===== src/rtl/sprite_line_fetch.sv =====
// sprite_line_fetch
//
// Walks the per-line object list from the highest entry down to entry 0.
// For each valid entry it reads the sprite's OAM attribute word, works out
// which 16-pixel row of the sprite falls on the current line, reads that
// row, and writes its non-transparent pixels into the line buffer. Because
// entries are visited in descending order, lower OAM indices are written
// last and so win overlapping pixels.
//
// Ports
//   clk            rising-edge clock
//   reset          asynchronous, active-high reset
//   obj_list       MAX_OBJ packed entries of OAM_ADDR_SIZE+1 bits each;
//                  entry i sits at [i*(OAM_ADDR_SIZE+1) +: OAM_ADDR_SIZE+1],
//                  bit 0 = valid, upper bits = OAM index
//   line_prepared  high while the object list for the current line is stable;
//                  its rising edge starts a fetch, dropping it aborts one
//   sy             current line number, latched when a fetch starts
//   oam_addr       OAM read address (registered)
//   oam_data       OAM word, valid one cycle after oam_addr:
//                  [30] y-flip [29] x-flip [28] priority [27:18] ypos
//                  [17:8] xpos [7:0] spriteref ([31] enable is not used)
//   spr_addr       sprite row address {spriteref, row} (registered)
//   spr_data       16 pixels x 4 bits, pixel p at [4p+3:4p], valid one cycle
//                  after spr_addr
//   lb_we          line buffer write strobe (registered)
//   lb_waddr       line buffer x address
//   lb_wdata       {priority, colour[3:0]}
//   line_done      every sprite of the current line has been drawn
//
// Timing: a valid entry costs 20 cycles (SCAN, OAM_WAIT, ATTR, ROW_WAIT and
// 16 DRAW cycles), an invalid entry costs one SCAN cycle. No line buffer clear
// is done here; the consumer clears on read.

module sprite_line_fetch #(
  parameter int MAX_OBJ       = 32,
  parameter int OAM_ADDR_SIZE = 6,
  parameter int LINE_WIDTH    = 640
) (
  input  logic                                 clk,
  input  logic                                 reset,
  input  logic [MAX_OBJ*(OAM_ADDR_SIZE+1)-1:0] obj_list,
  input  logic                                 line_prepared,
  input  logic [9:0]                           sy,
  output logic [OAM_ADDR_SIZE-1:0]             oam_addr,
  input  logic [31:0]                          oam_data,
  output logic [11:0]                          spr_addr,
  input  logic [63:0]                          spr_data,
  output logic                                 lb_we,
  output logic [9:0]                           lb_waddr,
  output logic [4:0]                           lb_wdata,
  output logic                                 line_done
);

  localparam int               ENTRY_W  = OAM_ADDR_SIZE + 1;
  localparam int               IDX_W    = (MAX_OBJ > 1) ? $clog2(MAX_OBJ) : 1;
  localparam logic [IDX_W-1:0] LAST_IDX = IDX_W'(MAX_OBJ - 1);
  localparam logic [10:0]      X_LIMIT  = 11'(LINE_WIDTH);

  typedef enum logic [2:0] {
    IDLE,
    SCAN,
    OAM_WAIT,
    ATTR,
    ROW_WAIT,
    DRAW,
    DONE
  } state_t;

  state_t state, next_state;

  logic             lp_prev;     // line_prepared one cycle ago, for edge detect
  logic [9:0]       sy_q;        // line number latched at fetch start
  logic [IDX_W-1:0] idx;         // object list entry being processed
  logic [3:0]       pix_cnt;     // pixel position within the sprite row
  logic             x_flip_q;
  logic             prio_q;
  logic [9:0]       xpos_q;
  logic [63:0]      spr_row_q;   // sprite row held for the rest of DRAW

  logic             start;
  logic             abort;
  logic [ENTRY_W-1:0] entry;
  logic             entry_valid;
  logic             last_entry;
  logic [9:0]       y_diff;
  logic [3:0]       row;
  logic [63:0]      row_bits;
  logic [3:0]       pix_sel;
  logic [3:0]       pixel;
  logic [10:0]      pix_x;
  logic             pix_write;

  // ---------------------------------------------------------------------------
  // Combinational decode
  // ---------------------------------------------------------------------------
  // NOTE: every signal assigned in an always_comb gets a value on every path
  // (defaults first), otherwise synthesis infers a latch.
  always_comb begin
    start       = line_prepared & ~lp_prev;
    abort       = (state != IDLE) & ~line_prepared;
    entry       = obj_list[int'(idx)*ENTRY_W +: ENTRY_W];
    entry_valid = entry[0];
    last_entry  = (idx == '0);

    // Row within the sprite: low four bits of the 10-bit line difference,
    // mirrored for y-flip (~row == 15 - row for a 4-bit value).
    y_diff = sy_q - oam_data[27:18];
    row    = oam_data[30] ? ~y_diff[3:0] : y_diff[3:0];

    // On the first DRAW cycle the row is taken straight from spr_data and
    // captured at the same time; later cycles use the held copy, so the
    // sprite memory may change its output once DRAW has started.
    row_bits  = (pix_cnt == 4'd0) ? spr_data : spr_row_q;
    pix_sel   = x_flip_q ? ~pix_cnt : pix_cnt;
    pixel     = row_bits[{pix_sel, 2'b00} +: 4];
    pix_x     = {1'b0, xpos_q} + {7'd0, pix_cnt};
    // Colour 0 is transparent; pixels past the right edge are clipped.
    // Dropping line_prepared suppresses the write that would follow.
    pix_write = (state == DRAW) && line_prepared &&
                (pixel != 4'd0) && (pix_x < X_LIMIT);
  end

  // ---------------------------------------------------------------------------
  // State register
  // ---------------------------------------------------------------------------
  // NOTE: asynchronous reset: the FSM and every output register return to
  // their idle values the moment reset is asserted, without waiting for clk.
  always_ff @(posedge clk or posedge reset) begin
    if (reset) begin
      state <= IDLE;
    end else begin
      state <= next_state;
    end
  end

  // ---------------------------------------------------------------------------
  // Next-state logic
  // ---------------------------------------------------------------------------
  always_comb begin
    next_state = state;
    unique case (state)
      IDLE:     if (start) next_state = SCAN;
      SCAN: begin
        if (entry_valid)     next_state = OAM_WAIT;
        else if (last_entry) next_state = DONE;
      end
      OAM_WAIT: next_state = ATTR;
      ATTR:     next_state = ROW_WAIT;
      ROW_WAIT: next_state = DRAW;
      DRAW: begin
        if (pix_cnt == 4'd15) next_state = last_entry ? DONE : SCAN;
      end
      DONE:     next_state = DONE;
      default:  next_state = IDLE;
    endcase
    // Losing line_prepared anywhere outside IDLE abandons the line; in DONE
    // this is also the normal way back to IDLE.
    if (abort) next_state = IDLE;
  end

  // ---------------------------------------------------------------------------
  // Datapath and output registers
  // ---------------------------------------------------------------------------
  // NOTE: sequential state uses non-blocking assignments only, so every
  // register samples the values from before this clock edge.
  always_ff @(posedge clk or posedge reset) begin
    if (reset) begin
      lp_prev   <= 1'b1;   // a line_prepared already high at release is not an edge
      sy_q      <= '0;
      idx       <= '0;
      pix_cnt   <= '0;
      x_flip_q  <= 1'b0;
      prio_q    <= 1'b0;
      xpos_q    <= '0;
      spr_row_q <= '0;
      oam_addr  <= '0;
      spr_addr  <= '0;
      lb_we     <= 1'b0;
      lb_waddr  <= '0;
      lb_wdata  <= '0;
      line_done <= 1'b0;
    end else begin
      lp_prev <= line_prepared;

      unique case (state)
        IDLE: begin
          if (start) begin
            sy_q <= sy;
            idx  <= LAST_IDX;
          end
        end
        SCAN: begin
          if (entry_valid) begin
            oam_addr <= entry[ENTRY_W-1:1];
          end else if (!last_entry) begin
            idx <= idx - 1'b1;
          end
        end
        ATTR: begin
          x_flip_q <= oam_data[29];
          prio_q   <= oam_data[28];
          xpos_q   <= oam_data[17:8];
          spr_addr <= {oam_data[7:0], row};
        end
        ROW_WAIT: begin
          pix_cnt <= 4'd0;
        end
        DRAW: begin
          pix_cnt <= pix_cnt + 4'd1;
          if (pix_cnt == 4'd0) spr_row_q <= spr_data;
          if (pix_cnt == 4'd15 && !last_entry) idx <= idx - 1'b1;
        end
        default: ;
      endcase

      // Each pixel is written one cycle after its DRAW cycle.
      lb_we <= pix_write;
      if (state == DRAW) begin
        lb_waddr <= pix_x[9:0];
        lb_wdata <= {prio_q, pixel};
      end

      line_done <= (next_state == DONE);
    end
  end

endmodule


===== config.mk =====
export PLATFORM = asap7
export DESIGN_NAME = sprite_line_fetch
export DESIGN_NICKNAME = d
export VERILOG_FILES = /design/src/rtl/sprite_line_fetch.sv
export SDC_FILE = /design/constraint.sdc
export NUM_CORES = 1
export LEC_CHECK = 0
export BUFFER_PORTS_ARGS = -buffer_cell BUFx2_ASAP7_75t_R
export CAP_MARGIN = 5
export CORE_ASPECT_RATIO = 1.5
export CORE_MARGIN = 2
export CORE_UTILIZATION = 55
export CORNER = TC
export DETAILED_ROUTE_END_ITERATION = 7
export GPL_ROUTABILITY_DRIVEN = 0
export GPL_TIMING_DRIVEN = 0
export PLACE_DENSITY = 0.83
export SLEW_MARGIN = 20
export SYNTH_ARGS = -nofsm -noshare
export SYNTH_HDL_FRONTEND = slang
export SYNTH_SLANG_ARGS = --single-unit

===== constraint.sdc =====
# times in ps, capacitances in fF
create_clock -name clk -period 1001 [get_ports clk]
set_input_delay 100.1 -clock clk [delete_from_list [all_inputs] [get_ports clk]]
set_output_delay 100.1 -clock clk [all_outputs]
set_load 1 [all_outputs]

==> flow_summary.json, run 1 <==
{
  "status": "complete, no violations",
  "synth_cells": 1204,
  "fp-row-count": 73,
  "relSlewSlack_pct": 77.0,
  "synth_top_area_share_pct": 33.0,
  "die-area_um2": 417,
  "synthSimpleGateAreaFrac_pct": 25.2,
  "critical_path_required_ps": 1079,
  "ys_seq_elements": 128,
  "cts_buffer_depth": 2,
  "setup_viol_count_final": 0,
  "synth_fa_ha_area_share_pct": 0.734,
  "worstSetupStartpointType": "register",
  "synth_common_cells": "AO21x1, AND2x2, DFFASRHQNx1, NAND2x1, INVx1",
  "root_buffer": "BUFx4",
  "synth.most_common_cell": "AO21x1",
  "arrival_ps": 488,
  "io_pins": 368,
  "nFillCells": 1521,
  "hpwl_mm": 3.94,
  "synthFlopType": "DFFASRHQNx1",
  "min_period_over_period_pct": 40.9,
  "yosysSeqAreaShare_pct": 33.0,
  "grt_pass1_wl_mm": 6.86,
  "synth-compound-area-share_pct": 30.6,
  "first_pass_iters": 5,
  "gr-usage-all-layers_pct": 13.2,
  "p_leak_uw": 0.144,
  "grt_overflow_total": 0,
  "synth_area_leader_cell": "DFFASRHQNx1",
  "synth_area_leaders": "DFFASRHQNx1, AO21x1, AND2x2",
  "endpoint_kind": "register",
  "syn_area_um2": 147,
  "viasPerCell": 7.06,
  "synth.avg_cell_area_um2": 0.122,
  "p_per_area_nw_per_um2": 6760,
  "areaGrowthSynthToFinish_pct": 28.5,
  "hp-class": "in2async",
  "layout.nets": 2044,
  "drtAntennaViolNets": 0,
  "drive_above_1_share_pct": 47.5,
  "synth.distinct_cells": 37,
  "cts.sinks": 128,
  "ir_drop_mv": 2.40,
  "r2r_slack_ps": 591,
  "port-buffer-count": 354,
  "cts_hold_buf": 0,
  "rsz0062_at_grt": "no",
  "vias": 13200,
  "grt_max_degree": 45,
  "slew_viol_final": 0,
  "tns_ps": 0,
  "finClkSkew_ps": 5.43,
  "hold_viol": 0,
  "crit_fanout": 10,
  "route.m4.wl_um": 800,
  "m3_length_mm": 2.31,
  "drv_cap": 0,
  "fp.dieH_um": 24.0,
  "first_iter_violations": 295,
  "p_total_uw": 1280,
  "htree_levels": 4,
  "synth_xor_xnor_area_share_pct": 2.18,
  "routed_wl_mm": 4.66,
  "worst_slew_pin_slew_ps": 73.6,
  "die_w_um": 17.3,
  "postCtsSetupBuffers": 0,
  "cts_buffers": 17,
  "route.detailed.drc": 0,
  "synth_warnings": 1,
  "layout_min_cycle_time_ps": 410,
  "coreArea_um2": 262,
  "synth_comb_area_leader": "compound AO/OA/AOI/OAI gates",
  "clock.fmax_mhz": 2440,
  "crit_type": "reg2reg",
  "async_reset_ff_share_pct": 100,
  "path_clk_slew_ps": 14,
  "wl_m2_mm": 1.22,
  "wl_per_cell_um": 2.50,
  "start_util_pct": 56.1,
  "num_antenna_cells": 0,
  "cts_tree": "done",
  "clk_latency_ps": 86,
  "grt_pass1_vias": 12500,
  "ctsResizeCount": 0
}
state kept, by name, summed over array words and instances (netlist names), 5 cells and up:
name / cells
lb_wdata: 5
oam_addr: 6
xpos_q: 10
spr_row_q: 64
spr_addr: 12
idx: 5
lb_waddr: 10
layer usage:
layer | global-route usage (%) | vias to the layer above
M2 | 20.8 | 6846
M1 | - | 4951
M7 | 0 | -
M3 | 27.7 | 1116
M5 | 6.15 | 2
M4 | 10.0 | 238
M6 | 0 | 0
report_power, final:
| part | switching [µW] | internal, µW |
|---|---|---|
| clock | 58.9 | 98.6 |
| combinational | 426 | 432 |
| sequential | 44.2 | 216 |
final timing paths:
kind	from	to	cells after the start
max	pix_cnt[2]	lb_we	9
min	reset	spr_row_q[26]	2
max reg2reg	pix_cnt[2]	lb_we	9
min reg2reg	spr_addr[2]	spr_addr[2]	2
max in group asynchronous	reset	lp_prev	5
min in group clk	line_prepared	lp_prev	1
cells by family (layout without fill, tap and decap cells):
logic type / count (synthesis) / in the layout
compound gates: 425 / 425
buf+inv: 204 / 590
other cells: 1 / 128
flops: 128 / 128
xor+xnor: 20 / 20
fa+ha+maj: 6 / 6
simple gates: 420 / 420
metrics by stage:
stage | cells | cell area (µm²) | hold WS (ps) | worst slack, ps | utilization, %
after floorplan | 1331 | 152 | 69.0 | 414 | -
final | 1863 | 189 | 17.6 | 591 | 72.1
after global routing | 1863 | 189 | 11.3 | 586 | 72.1
after detailed placement | 1834 | 184 | 70.2 | 600 | 70.2
after CTS | 1863 | 189 | 14.1 | 597 | 72.1
after global placement | 1831 | 183 | 70.1 | 256 | 69.7
worst max-delay path, cell delays in order, from the launching register on:
cell         delay [ps]
DFFASRHQNx1          67
BUFx3                32
AND4x2               51
NOR2x1               21
BUFx2                36
OA211x2              44
OR4x1                34
AO32x1               37
OR5x1                50
OA31x2               26
layout make-up:
class / count / area (µm²) / area share, %
repair buffers: 357 / 27.0 / 14.3
tie cells: 128 / 5.60 / 2.97
flip-flops and latches: 128 / 48.5 / 25.7
well taps: 146 / 4.26 / 2.25
inverters: 107 / 4.72 / 2.50
clock inverters: 3 / 0.233 / 0.124
multi-input cells: 871 / 86.3 / 45.7
clock buffers: 26 / 4.83 / 2.56
plain buffers: 97 / 7.35 / 3.89
layout by cell type (no fill, tap or decap), drive strengths merged, types with 9 or more instances in the layout:
cell and count:
AND2 128, AND3 14, AO21 198, AO221 9, AO32 17, AOI21 10
BUF 480, DFFASRHQN 128, INV 110, NAND2 119, NOR2 90, OA21 56
OA211 81, OAI21 25, OAI22 9, OR2 33, OR3 22, TIEHI 128
XNOR2 10, XOR2 10
Note: power is estimated with default switching activity, not from simulation.
==> run 2, diff against run 1 <==
- CORE_UTILIZATION: 55 -> 53
- PLACE_DENSITY: 0.83 -> 0.81
- clock period: 1001 -> 400 ps (I/O delays scaled with it)
==> run 2 against run 1 <==
Compared with the run above:
- sequential share of layout area is 1.7 points lower
- clock-buffer cell count is 1 higher
- total power grew to 2.5 times the previous value
- critical endpoint unchanged
==> flow_summary.json, run 2 (synthesis results as in run 1) <==
{
  "drive_above_1_share_pct": 52.6,
  "final_cell_mix": "BUFx2, AO21x1, AND2x2, DFFASRHQNx1, TIEHIx1",
  "hold_viol": 0,
  "drtAntennaViolNets": 0,
  "fp-row-count": 74,
  "status": "complete, no violations",
  "biggestRegsByFlops": "spr_row_q (64), spr_addr (12)",
  "port-buffer-count": 354,
  "max_stage_delay_ps": 59,
  "cp-startpoint": "x_flip_q",
  "coreArea_um2": 270,
  "crit_type": "reg2reg",
  "p_leak_uw": 0.157,
  "wl_per_cell_um": 2.45,
  "hold_depth": 4,
  "first_iter_violations": 388,
  "ir_drop_mv": 6.60,
  "slew_viol_final": 0,
  "areaGrowthSynthToFinish_pct": 37.8,
  "grt_overflow_total": 0,
  "min_from": "sy[2]",
  "layout_min_cycle_time_ps": 396,
  "hpwl_mm": 3.98,
  "relSlewSlack_pct": 69.7,
  "drv_cap": 0,
  "crit_family": "simple AND/OR/NAND/NOR gates",
  "dp_cells": 1835,
  "cts.sinks": 128,
  "io_pins": 368,
  "ff2ff_path_depth": 9,
  "cts_tree": "done",
  "endpoint_kind": "register",
  "fin_cells": 2052,
  "holdWs_ps": 6.56,
  "path_clk_slew_ps": 14,
  "critical_path_required_ps": 476,
  "largest_reg_flops": 64,
  "viasPerCell": 6.85,
  "setup_viol_count_final": 0,
  "finClkSkew_ps": 6.44,
  "num_antenna_cells": 0,
  "die_w_um": 17.6,
  "min_period_over_period_pct": 99.1,
  "crit_fanout": 10,
  "htree_levels": 4,
  "hp-class": "in2reg",
  "gr-usage-all-layers_pct": 13.9,
  "arrival_ps": 473,
  "worst-path-buf-inv": 2,
  "top_register": "spr_row_q",
  "p_total_uw": 3250,
  "worstSetupStartpointType": "register",
  "path_cells": "BUFx4f > XOR2x2 > BUFx4f > NAND2x1 > OA211x2 > OR4x1 > AO32x1 > OR5x1 > OA31x2",
  "layout_commonest_cell": "BUFx2",
  "vias": 14100,
  "cp.depth": 9,
  "cp_slowest_cell": "DFFASRHQNx1",
  "die-area_um2": 429,
  "layout.nets": 2230,
  "grt_pass1_wl_mm": 7.45,
  "grt_max_degree": 57,
  "reg2reg_from": "x_flip_q",
  "route.detailed.drc": 0,
  "clock.fmax_mhz": 2520,
  "cts_buffers": 17,
  "first_pass_iters": 4,
  "start_util_pct": 54.5,
  "root_buffer": "BUFx4",
  "cts_buffer_depth": 2,
  "fp.dieH_um": 24.4,
  "fin_util_pct": 75.0,
  "clk_latency_ps": 87,
  "routed_wl_mm": 5.02,
  "worst_slew_pin_slew_ps": 96.9,
  "grt_pass1_vias": 13500,
  "path_common_cell": "BUFx4f",
  "p_per_area_nw_per_um2": 16100
}
[run 2: cell types whose count changed in the layout (fill, tap and decap cells not counted)]
cell	delta
BUFx2	+178
BUFx3	+9
BUFx8	-3
BUFx6f	+2
BUFx10	+1
BUFx16f	-1
BUFx4f	+1
INVx4	-1
INVx5	+1
[run 2: layer usage]
metal	up-vias	wire length (µm)	GRT usage [%]
M1	5325	-	-
M2	7232	1340	22.9
M3	1274	2480	29.7
M4	235	850	9.43
M5	0	346	5.84
M6	0	0	0
M7	-	0	0
[run 2: path summary, 6_finish.rpt]
kind,to,slack (ps)
setup / recovery,lb_we,4
hold / removal,sy_q[2],7
setup reg to reg,lb_we,4
hold reg to reg,lb_waddr[3],71
max in group asynchronous,lp_prev,276
min in group asynchronous,spr_row_q[28],15
[run 2: through the flow]
stage                     setup TNS [ps]  cell area (µm²)  worst slack (ps)
after detailed placement         -0.0834              184           -0.0834
after CTS                              0              202             0.223
after global placement             -1.06              183             -1.06
after global routing              -0.608              202            -0.608
final                                  0              202              3.51
after floorplan                        0              152              18.4
[run 2: tightest hold or removal path, cell delays in order]
cell and delay [ps]:
BUFx2 16, BUFx2 17, AND3x1 14, AO21x1 17
[run 2: cell type report]
cell class	count	area, µm²
buffer	97	7.58
clock buffer	27	4.72
clock inverter	3	0.233
fill	1356	67.3
inverter	107	4.74
multi-input combinational	871	86.3
sequential	128	48.5
tap	148	4.32
tie	128	5.60
timing repair buffer	543	40.4
[run 2: power breakdown]
group,switching (µW),internal [µW]
combinational,1090,1120
clock,147,239
sequential,111,542
[run 2: timing repair]
action,4_1_cts,5_1_grt
setup endpoints to repair,2,11
setup buffers,2,4
hold buffers,181,0
resized for setup,1,8
hold endpoints to repair,112,0
gates cloned,0,0
pin swaps,1,2
==> run 3, diff against run 2 <==
- CAP_MARGIN: 5 -> 40
- CORE_ASPECT_RATIO: 1.5 -> unset
==> run 3 against run 2 <==
Compared with the run above:
- register-to-register slack about the same
- core utilization decreased by 1.2 points
- sequential cell count unchanged
- cell count decreased by 1.4%
- highest routed layer is now M6
- largest cell class unchanged
- first-iteration DRC count decreased by 18%
- critical path depth unchanged
- design area decreased by 0.42%
- worst setup slack got worse by 0.16 ps
==> flow_summary.json, run 3 (synthesis results as in run 1) <==
{
  "status": "complete, no violations",
  "coreArea_um2": 273,
  "grt_pass1_vias": 13300,
  "wl_per_cell_um": 2.41,
  "first_iter_violations": 318,
  "crit_type": "reg2reg",
  "gr-usage-all-layers_pct": 13.4,
  "largest_reg_flops": 64,
  "fp-row-count": 61,
  "finClkSkew_ps": 5.97,
  "drv_cap": 0,
  "layout.nets": 2227,
  "layout_commonest_cell": "BUFx2",
  "holdWs_ps": 0.946,
  "biggestRegsByFlops": "spr_row_q (64), spr_addr (12)",
  "p_per_area_nw_per_um2": 16200,
  "cts_buffers": 17,
  "first_pass_iters": 4,
  "fp.dieH_um": 20.6,
  "drtAntennaViolNets": 0,
  "areaGrowthSynthToFinish_pct": 37.2,
  "hpwl_mm": 3.82,
  "slew_viol_final": 0,
  "routed_wl_mm": 4.87,
  "final_cell_mix": "BUFx2, AO21x1, AND2x2, DFFASRHQNx1, TIEHIx1",
  "critical_path_required_ps": 478,
  "relSlewSlack_pct": 60.1,
  "crit_fanout": 10,
  "place_ws_ps": 1.54,
  "hp-class": "in2async",
  "hold_viol": 0,
  "cp-startpoint": "x_flip_q",
  "viasPerCell": 7.10,
  "setup_viol_count_final": 0,
  "clk_latency_ps": 85,
  "ir_drop_mv": 10.5,
  "root_buffer": "BUFx4",
  "worst_slew_pin_slew_ps": 128,
  "layout_min_cycle_time_ps": 397,
  "grt_pass1_wl_mm": 7.30,
  "start_util_pct": 53.8,
  "die_w_um": 20.6,
  "reg2reg_from": "x_flip_q",
  "arrival_ps": 475,
  "grt_max_degree": 48,
  "htree_levels": 4,
  "grt_overflow_total": 0,
  "port-buffer-count": 354,
  "ff2ff_path_depth": 9,
  "cts_tree": "done",
  "clock.fmax_mhz": 2520,
  "path_clk_slew_ps": 16,
  "drive_above_1_share_pct": 52.6,
  "min_period_over_period_pct": 99.2,
  "top_register": "spr_row_q",
  "io_pins": 368,
  "p_total_uw": 3260,
  "endpoint_kind": "register",
  "setup_slack_ps": 3.35,
  "die-area_um2": 426,
  "vias": 14400,
  "worstSetupStartpointType": "register",
  "fin_util_pct": 73.8,
  "num_antenna_cells": 0,
  "cts.sinks": 128,
  "cts_buffer_depth": 2,
  "p_leak_uw": 0.157,
  "route.detailed.drc": 0
}
run 3: cell count changes in the layout (fill, tap and decap cells not counted):
| cell | previous run | this run |
|---|---|---|
| BUFx10 | 20 | 22 |
| BUFx16f | 0 | 1 |
| BUFx24 | 2 | 1 |
| BUFx3 | 20 | 16 |
| BUFx4f | 2 | 1 |
| BUFx6f | 3 | 1 |
| BUFx8 | 1 | 2 |
| INVx3 | 2 | 1 |
| INVx4 | 1 | 3 |
| INVx5 | 1 | 2 |
run 3: critical path, cell delays in order (launching register included):
cell and delay [ps]:
DFFASRHQNx1 60, BUFx4f 30, XOR2x2 51, BUFx3 37, BUFx2 43, OA211x2 37
OAI21x1 11, AO32x1 37, OR5x1 51, OA31x2 26
run 3: worst paths after layout:
path	end	slack, ps
worst min register to register	lb_waddr[5]	69
worst max-delay path	lb_we	3
worst min-delay path	oam_addr[4]	0.9
worst max register to register	lb_we	3
min in group clk	sy_q[2]	6
max in group asynchronous	spr_row_q[35]	270
run 3: layer usage:
metal  wire, µm  GRT usage [%]  up-vias
M6            2              0        0
M4          919           9.05      222
M1            -              -     5319
M2         1380           24.8     7387
M3         2320           27.4     1441
M7            0              0        -
M5          242           4.44        2
run 3: cell type report:
| class | instances | area (µm²) |
|---|---|---|
| Clock buffer | 26 | 5.02 |
| Buffer | 97 | 7.36 |
| Sequential cell | 128 | 48.5 |
| Inverter | 107 | 4.74 |
| Tie cell | 128 | 5.60 |
| Clock inverter | 5 | 0.437 |
| Multi-Input combinational cell | 871 | 86.3 |
| Timing Repair Buffer | 540 | 40.0 |
| Fill cell | 1342 | 71.5 |
| Tap cell | 122 | 3.56 |
run 3: timing repair:
action / in CTS / in global routing
endpoints found under the setup margin: 2 / 3
hold buffers: 180 / 0
hold endpoints to repair: 135 / 0
setup buffers: 2 / 2
pin swaps: 1 / 2
gates resized for setup: 0 / 1
run 3: metrics by stage:
stage	cells	cell area [µm²]	setup TNS (ps)
3_5_place_dp	1809	183	0
2_1_floorplan	1331	152	0
4_1_cts	2022	201	0
5_1_grt	2024	202	-0.125
6_report	2024	202	0
3_3_place_gp	1807	182	0
run 3: report_power, final:
part           leakage, µW  switching [µW]  internal (µW)
sequential          0.0210             112            541
combinational        0.128            1070           1110
clock              0.00793             158            262
